<file path="config.mk">
export PLATFORM = asap7
export DESIGN_NAME = accumulator_control
export DESIGN_NICKNAME = d
export VERILOG_FILES = /design/src/rtl/accumulator_pkg.sv /design/src/rtl/accumulator_ctrl_decode.sv /design/src/rtl/accumulator_control.sv
export SDC_FILE = /design/constraint.sdc
export NUM_CORES = 1
export LEC_CHECK = 0
export CAP_MARGIN = 40
export CORE_MARGIN = 1
export CORE_UTILIZATION = 41
export CORNER = WC
export DETAILED_ROUTE_END_ITERATION = 8
export DONT_BUFFER_PORTS = 1
export PLACE_DENSITY_LB_ADDON = 0.12
export SYNTH_ARGS = -nofsm -noshare
export SYNTH_HDL_FRONTEND = slang
export SYNTH_HIERARCHICAL = 1
export SYNTH_MINIMUM_KEEP_SIZE = 0
export SYNTH_SLANG_ARGS = --single-unit
</file>
<file path="constraint.sdc">
# times in ps, capacitances in fF
create_clock -name CLK -period 970 [get_ports CLK]
set_input_delay 48.5 -clock CLK [delete_from_list [all_inputs] [get_ports CLK]]
set_output_delay 48.5 -clock CLK [all_outputs]
set_load 1 [all_outputs]
</file>
<file path="src/rtl/accumulator_pkg.sv">
// Shared encodings for the 16-bit accumulator CPU. The control FSM and the
// PC, memory, wires and ALU subsystems all import this package, so the
// select codes only need to be defined once.
package accumulator_pkg;

  localparam int OP_W    = 4;
  localparam int SRCB_W  = 3;
  localparam int ALUOP_W = 3;

  // Opcodes (IR[15:12]); 0xC-0xE are undefined
  localparam logic [OP_W-1:0] OP_LDA  = 4'h0;
  localparam logic [OP_W-1:0] OP_STA  = 4'h1;
  localparam logic [OP_W-1:0] OP_ADD  = 4'h2;
  localparam logic [OP_W-1:0] OP_SUB  = 4'h3;
  localparam logic [OP_W-1:0] OP_AND  = 4'h4;
  localparam logic [OP_W-1:0] OP_OR   = 4'h5;
  localparam logic [OP_W-1:0] OP_ADDI = 4'h6;
  localparam logic [OP_W-1:0] OP_BEQ  = 4'h7;
  localparam logic [OP_W-1:0] OP_BNE  = 4'h8;
  localparam logic [OP_W-1:0] OP_J    = 4'h9;
  localparam logic [OP_W-1:0] OP_PUSH = 4'hA;
  localparam logic [OP_W-1:0] OP_POP  = 4'hB;
  localparam logic [OP_W-1:0] OP_HALT = 4'hF;

  // The read and write-back phases carry the operation in the state itself,
  // so the opcode only has to be looked at once, in DECODE.
  typedef enum logic [4:0] {
    S_FETCH, S_DECODE,
    S_RD_LDA, S_RD_ADD, S_RD_SUB, S_RD_AND, S_RD_OR,
    S_WB_LDA, S_WB_ADD, S_WB_SUB, S_WB_AND, S_WB_OR, S_WB_ADDI,
    S_MEM_WR, S_BR_EQ, S_BR_NE, S_JUMP,
    S_SP_DEC, S_PUSH_WR, S_POP_RD, S_POP_WB, S_POP_INC,
    S_HALT
  } state_e;

  localparam logic [1:0] SRCA_PC  = 2'd0;
  localparam logic [1:0] SRCA_ACC = 2'd1;
  localparam logic [1:0] SRCA_SP  = 2'd2;

  localparam logic [SRCB_W-1:0] SRCB_CONST2 = 3'd0;
  localparam logic [SRCB_W-1:0] SRCB_MDR    = 3'd1;
  localparam logic [SRCB_W-1:0] SRCB_SE     = 3'd2;
  localparam logic [SRCB_W-1:0] SRCB_ZE     = 3'd3;
  localparam logic [SRCB_W-1:0] SRCB_SL1    = 3'd4;
  localparam logic [SRCB_W-1:0] SRCB_CONST0 = 3'd5;

  localparam logic [ALUOP_W-1:0] ALU_ADD   = 3'd0;
  localparam logic [ALUOP_W-1:0] ALU_SUB   = 3'd1;
  localparam logic [ALUOP_W-1:0] ALU_AND   = 3'd2;
  localparam logic [ALUOP_W-1:0] ALU_OR    = 3'd3;
  localparam logic [ALUOP_W-1:0] ALU_PASSB = 3'd4;

  localparam logic [1:0] PCSRC_ALU    = 2'd0;
  localparam logic [1:0] PCSRC_ZE     = 2'd1;
  localparam logic [1:0] PCSRC_ALUOUT = 2'd2;

  localparam logic [1:0] ADDR_PC = 2'd0;
  localparam logic [1:0] ADDR_ZE = 2'd1;
  localparam logic [1:0] ADDR_SP = 2'd2;

endpackage

</file>
<file path="src/rtl/accumulator_ctrl_decode.sv">
// Combinational opcode decode for the control FSM.
//   opcode_i     : IR[15:12]
//   state_i      : current FSM state (selects the write-back ALU operation)
//   next_state_o : successor of DECODE for this opcode
//   illegal_o    : opcode is undefined
//   wb_alu_op_o  : ALUOp for the write-back state carrying the operation
module accumulator_ctrl_decode
  import accumulator_pkg::*;
(
  input  logic [OP_W-1:0]    opcode_i,
  input  state_e             state_i,
  output state_e             next_state_o,
  output logic               illegal_o,
  output logic [ALUOP_W-1:0] wb_alu_op_o
);

  always_comb begin
    next_state_o = S_HALT;
    illegal_o    = 1'b0;
    case (opcode_i)
      OP_LDA:  next_state_o = S_RD_LDA;
      OP_STA:  next_state_o = S_MEM_WR;
      OP_ADD:  next_state_o = S_RD_ADD;
      OP_SUB:  next_state_o = S_RD_SUB;
      OP_AND:  next_state_o = S_RD_AND;
      OP_OR:   next_state_o = S_RD_OR;
      OP_ADDI: next_state_o = S_WB_ADDI;
      OP_BEQ:  next_state_o = S_BR_EQ;
      OP_BNE:  next_state_o = S_BR_NE;
      OP_J:    next_state_o = S_JUMP;
      OP_PUSH: next_state_o = S_SP_DEC;
      OP_POP:  next_state_o = S_POP_RD;
      OP_HALT: next_state_o = S_HALT;
      default: illegal_o    = 1'b1;
    endcase
  end

  always_comb begin
    wb_alu_op_o = ALU_ADD;
    case (state_i)
      S_WB_LDA: wb_alu_op_o = ALU_PASSB;
      S_WB_SUB: wb_alu_op_o = ALU_SUB;
      S_WB_AND: wb_alu_op_o = ALU_AND;
      S_WB_OR:  wb_alu_op_o = ALU_OR;
      default:  wb_alu_op_o = ALU_ADD;
    endcase
  end

endmodule

</file>
<file path="src/rtl/accumulator_control.sv">
// Multicycle Moore control FSM for the 16-bit accumulator CPU. Produces all
// datapath write enables and mux selects from the current state.
//   CLK, reset : clock, synchronous active-high reset
//   opcode     : IR[15:12], looked at only in DECODE
//   outputs    : PC, ACC/SP, ALU, memory and IR controls; halted, illegal
//
// state      | meaning
// FETCH      | read instruction, IR <= mem[PC], PC += 2
// DECODE     | aluOut <= PC + SL1 (branch target), dispatch on opcode
// RD_*       | read operand at ZE address for lda/add/sub/and/or
// WB_*       | ACC <= ACC op operand (MDR, or SE for addi)
// MEM_WR     | mem[ZE] <= ACC
// BR_EQ/NE   | ACC - 0 sets Zero, conditional PC <= aluOut
// JUMP       | PC <= ZE
// SP_DEC     | SP -= 2
// PUSH_WR    | mem[SP] <= ACC
// POP_RD     | read mem[SP]
// POP_WB     | ACC <= MDR
// POP_INC    | SP += 2
// HALT       | idle until reset
module accumulator_control
  import accumulator_pkg::*;
(
  input  logic               CLK,
  input  logic               reset,
  input  logic [OP_W-1:0]    opcode,
  output logic               PCWrite,
  output logic               Branch,
  output logic               bneOrbeq,
  output logic [1:0]         PCSrc,
  output logic               AccWrite,
  output logic               SpWrite,
  output logic [1:0]         ALUSrcA,
  output logic [SRCB_W-1:0]  ALUSrcB,
  output logic [ALUOP_W-1:0] ALUOp,
  output logic               MemRead,
  output logic               MemWrite,
  output logic               IRWrite,
  output logic [1:0]         AddrSrc,
  output logic               halted,
  output logic               illegal
);

  state_e               state_q, state_d;
  logic                 illegal_q, illegal_d;
  state_e               dec_next;
  logic                 dec_illegal;
  logic [ALUOP_W-1:0]   wb_alu_op;
  logic pc_write, branch, acc_write, sp_write, mem_read, mem_write, ir_write;

  accumulator_ctrl_decode u_decode (
    .opcode_i     (opcode),
    .state_i      (state_q),
    .next_state_o (dec_next),
    .illegal_o    (dec_illegal),
    .wb_alu_op_o  (wb_alu_op)
  );

  always_comb begin
    state_d   = S_FETCH;
    illegal_d = illegal_q;
    case (state_q)
      S_FETCH:   state_d = S_DECODE;
      S_DECODE: begin
        state_d   = dec_next;
        illegal_d = illegal_q | dec_illegal;
      end
      S_RD_LDA:  state_d = S_WB_LDA;
      S_RD_ADD:  state_d = S_WB_ADD;
      S_RD_SUB:  state_d = S_WB_SUB;
      S_RD_AND:  state_d = S_WB_AND;
      S_RD_OR:   state_d = S_WB_OR;
      S_SP_DEC:  state_d = S_PUSH_WR;
      S_POP_RD:  state_d = S_POP_WB;
      S_POP_WB:  state_d = S_POP_INC;
      S_HALT:    state_d = S_HALT;
      default:   state_d = S_FETCH;
    endcase
  end

  always_ff @(posedge CLK) begin
    if (reset) begin
      state_q   <= S_FETCH;
      illegal_q <= 1'b0;
    end else begin
      state_q   <= state_d;
      illegal_q <= illegal_d;
    end
  end

  // Moore outputs; anything not listed for a state stays 0, which also
  // covers unused encodings.
  always_comb begin
    pc_write  = 1'b0;
    branch    = 1'b0;
    acc_write = 1'b0;
    sp_write  = 1'b0;
    mem_read  = 1'b0;
    mem_write = 1'b0;
    ir_write  = 1'b0;
    bneOrbeq  = 1'b0;
    PCSrc     = PCSRC_ALU;
    ALUSrcA   = SRCA_PC;
    ALUSrcB   = SRCB_CONST2;
    ALUOp     = ALU_ADD;
    AddrSrc   = ADDR_PC;
    halted    = 1'b0;
    case (state_q)
      S_FETCH: begin
        mem_read = 1'b1;
        ir_write = 1'b1;
        pc_write = 1'b1;
      end
      S_DECODE: ALUSrcB = SRCB_SL1;
      S_RD_LDA, S_RD_ADD, S_RD_SUB, S_RD_AND, S_RD_OR: begin
        mem_read = 1'b1;
        AddrSrc  = ADDR_ZE;
      end
      S_WB_LDA, S_WB_ADD, S_WB_SUB, S_WB_AND, S_WB_OR, S_WB_ADDI: begin
        acc_write = 1'b1;
        ALUSrcA   = SRCA_ACC;
        ALUSrcB   = (state_q == S_WB_ADDI) ? SRCB_SE : SRCB_MDR;
        ALUOp     = wb_alu_op;
      end
      S_MEM_WR: begin
        mem_write = 1'b1;
        AddrSrc   = ADDR_ZE;
      end
      S_BR_EQ, S_BR_NE: begin
        ALUSrcA  = SRCA_ACC;
        ALUSrcB  = SRCB_CONST0;
        ALUOp    = ALU_SUB;
        branch   = 1'b1;
        bneOrbeq = (state_q == S_BR_NE);
        PCSrc    = PCSRC_ALUOUT;
      end
      S_JUMP: begin
        pc_write = 1'b1;
        PCSrc    = PCSRC_ZE;
      end
      S_SP_DEC: begin
        ALUSrcA  = SRCA_SP;
        ALUOp    = ALU_SUB;
        sp_write = 1'b1;
      end
      S_PUSH_WR: begin
        mem_write = 1'b1;
        AddrSrc   = ADDR_SP;
      end
      S_POP_RD: begin
        mem_read = 1'b1;
        AddrSrc  = ADDR_SP;
      end
      S_POP_WB: begin
        acc_write = 1'b1;
        ALUSrcB   = SRCB_MDR;
        ALUOp     = ALU_PASSB;
      end
      S_POP_INC: begin
        ALUSrcA  = SRCA_SP;
        sp_write = 1'b1;
      end
      S_HALT: halted = 1'b1;
      default: ;
    endcase
  end

  // Reset gates the strobes combinationally so nothing is written while the
  // state register is being forced back to FETCH.
  assign PCWrite  = pc_write  & ~reset;
  assign Branch   = branch    & ~reset;
  assign AccWrite = acc_write & ~reset;
  assign SpWrite  = sp_write  & ~reset;
  assign MemRead  = mem_read  & ~reset;
  assign MemWrite = mem_write & ~reset;
  assign IRWrite  = ir_write  & ~reset;
  assign illegal  = illegal_q;

endmodule

</file>
==> key figures <==
Worst hold path
  • Worst Hold Path EP: illegal
  • Worst Hold Path Cells: 2
  • Hold_sp: reset
  • Worst min-delay path class: in2reg

Clock network
  • CTS Buffer Depth: 2
  • Setup bufs post-CTS: 0
  • Post-CTS Resized: 0
  • H-Tree Depth: 1
  • Clock insertion delay at the later pin of the skew report: 52 ps
  • Clk sinks: 6
  • Num CTS Buffers: 3
  • TritonCTS clock tree: built
  • Clk slew on worst S/H paths: 20 ps
  • Hold buffer count at cts: 0
  • Clock root cell: BUFx2

Power
  • Power density cells: 3740 mW/mm^2
  • P_leak: 192 nW
  • Worst ir drop on vdd: 2390 uV
  • Pwr Total: 53.2 uW

Floorplanning
  • Core Footprint: 33.4 sq um
  • Die width: 7.94 microns
  • FP Rows: 21
  • Die ar.: 63.1 sq um
  • Die height: 7.94 microns
  • Starting Density: 43.4%
  • Io pins: 28

Final layout
  • Fin nets: 128
  • Diodes inserted: 0
  • Area Growth Syn to Fin: -1.71%
  • Fin cells: 162
  • Layout cell share with drive strength beyond 1: 49.2%
  • Final core area utilization: 42.6%
  • Finished Cell Area: 14.2 sq um

Critical path
  • Worst r2r path cells: 4
  • R2r startpoint: state_q[1]
  • Worst path required time: 922 ps
  • Startpoint types: flip-flop
  • Max FO, Critical Path: 16
  • Reg2Reg Setup Slack: 617 ps
  • Worst setup EP type: primary output
  • R2r endpoint: state_q[2]
  • Critical Path AT: 436 ps
  • Worst setup path class: reg2out

Global route
  • Global-route wire length before repair: 486 microns
  • Congestion Overflow GR: 0
  • Vias in the first global route: 1,056
  • Total GRT Usage: 6.05%
  • Pin count of the biggest net entering global routing: 22

Routing
  • Drt drc: 0
  • Routed WL per cell: 1.80 microns
  • ANT nets after route: 0
  • Drt first pass iters: 3
  • WL final: 291 microns
  • Vias per Instance: 6.78
  • Drt initial violations: 73
  • DR vias: 1,098

Yosys
  • Syn_nets: 136
  • Area contributors post-synth: DFFHQNx1 12%, AND2x2 10%, AND3x1 7.9%
  • Synth unique cells: 38
  • Synthesis-stage register bit count: 6
  • Leading area contributor after synthesis: DFFHQNx1
  • Simple-gate share of the synthesized area: 35.5%
  • Sequential share of the synthesized area: 12.1%
  • Compound-Gate Fraction of Synth Area: 28.3%
  • Commonest cells post-synth: 17 x AND2x2, 13 x AND3x1, 9 x AO21x1, 8 x INVx1, 8 x OA21x2
  • Cells after Synth: 130
  • Yosys warns: 33
  • Most frequent cell after synthesis: AND2x2
  • Primary FF master, synth: DFFHQNx1
  • Main combinational cell family by area after synthesis: simple AND/OR/NAND/NOR gates
  • Share of the synthesized area in the top cell type: 12.1%
  • FFs w/ async S/R, synth: 0%
  • Mean Syn Cell Area: 0.111 sq um
  • Adder-Cell Fraction of Synth Area: 0%
  • XOR/XNOR Fraction of Synth Area: 4.43%
  • Synth Cell Area: 14.5 sq um

Placed design
  • Inst Count DP: 159
  • Routability cong.: 0.492
  • HPWL after DPL: 207 microns
  • DP Area: 14.0 sq um
  • PortBufs: 0

STA
  • RSZ-0062 raised after global routing: no
  • Slew headroom: 35.9%
  • Final Critical Period: 485 ps
  • Highest Clock Rate: 2.06 GHz
  • Setup tns final: 0 ps
  • Final Cycle Share: 50.0%
  • Final Slew Violations: 0
  • Worst-margin pin slew: 205 ps
  • Final setup skew: 2.70 ps
  • Final Hold Viols: 0
  • Finish-stage setup viols: 0

Flow run
  • MaxCap Viol Count: 0

Status
  • Run status: complete, no violations
logic make-up (layout without fill, tap and decap cells):
group           count (synthesis)  count (layout)
simple gates                   53              53
buf+inv                        30              20
xor+xnor                        4               4
compound gates                 37              37
flops                           6               6
cell usage in the layout, fill, tap and decap left out, types with 4 or more instances in the layout:
cell      Yosys  layout
AND2x2       17      17
AND3x1       13      13
AO21x1        9       9
INVx1         8       8
OA21x2        8       8
BUFx2         3       6
DFFHQNx1      6       6
AND4x1        5       5
OA211x2       5       5
AO32x1        4       4
OR3x1         4       4
layout make-up:
type                            count  area, sq um
Multi-Input combinational cell     94         9.89
Tap cell                           42         1.22
Inverter                           14        0.933
Timing Repair Buffer                3        0.219
Sequential cell                     6         1.75
Fill cell                         186         19.1
Clock buffer                        3        0.219
worst max path at each step:
stage / from / end
floorplan: state_q[2] / ALUOp[2]
global placement: state_q[1] / ALUOp[2]
detailed placement: state_q[1] / ALUOp[2]
CTS: state_q[1] / ALUOp[2]
global route: state_q[2] / ALUOp[0]
finish: state_q[1] / ALUOp[2]
routing by layer:
metal  track usage, %  wire, microns  vias to the layer above
M1                  -              -                      433
M2               13.8            122                      601
M3               11.3            129                       52
M4               3.31             29                       12
M5               1.21             10                        0
M6                  0              0                        0
M7                  0              0                        -
metrics by stage:
| stage | setup WS, ps | hold WS (ps) |
|---|---|---|
| after floorplan | 593 | 77.5 |
| after global placement | 544 | 94.2 |
| after detailed placement | 544 | 94.2 |
| after CTS | 483 | 33.6 |
| after global routing | 468 | 34.4 |
| final | 485 | 33.8 |
power by group:
| group | switching, mW | total, mW | internal, mW |
|---|---|---|---|
| Clock | 0.00199 | 0.00443 | 0.00244 |
| Sequential | 0.00322 | 0.0121 | 0.00886 |
| Combinational | 0.0184 | 0.0366 | 0.0181 |
state kept, by name, indices dropped and copies added (netlist names):
| signal | flops |
|---|---|
| state_q | 5 |
| illegal | 1 |
critical path, stage by stage, from the launching register on:
cell and delay [ps]:
DFFHQNx1 162, INVx3 57, AND5x1 51, AND2x2 30, AO21x1 31, AO32x1 50
Note: power is estimated with default switching activity, not from simulation.
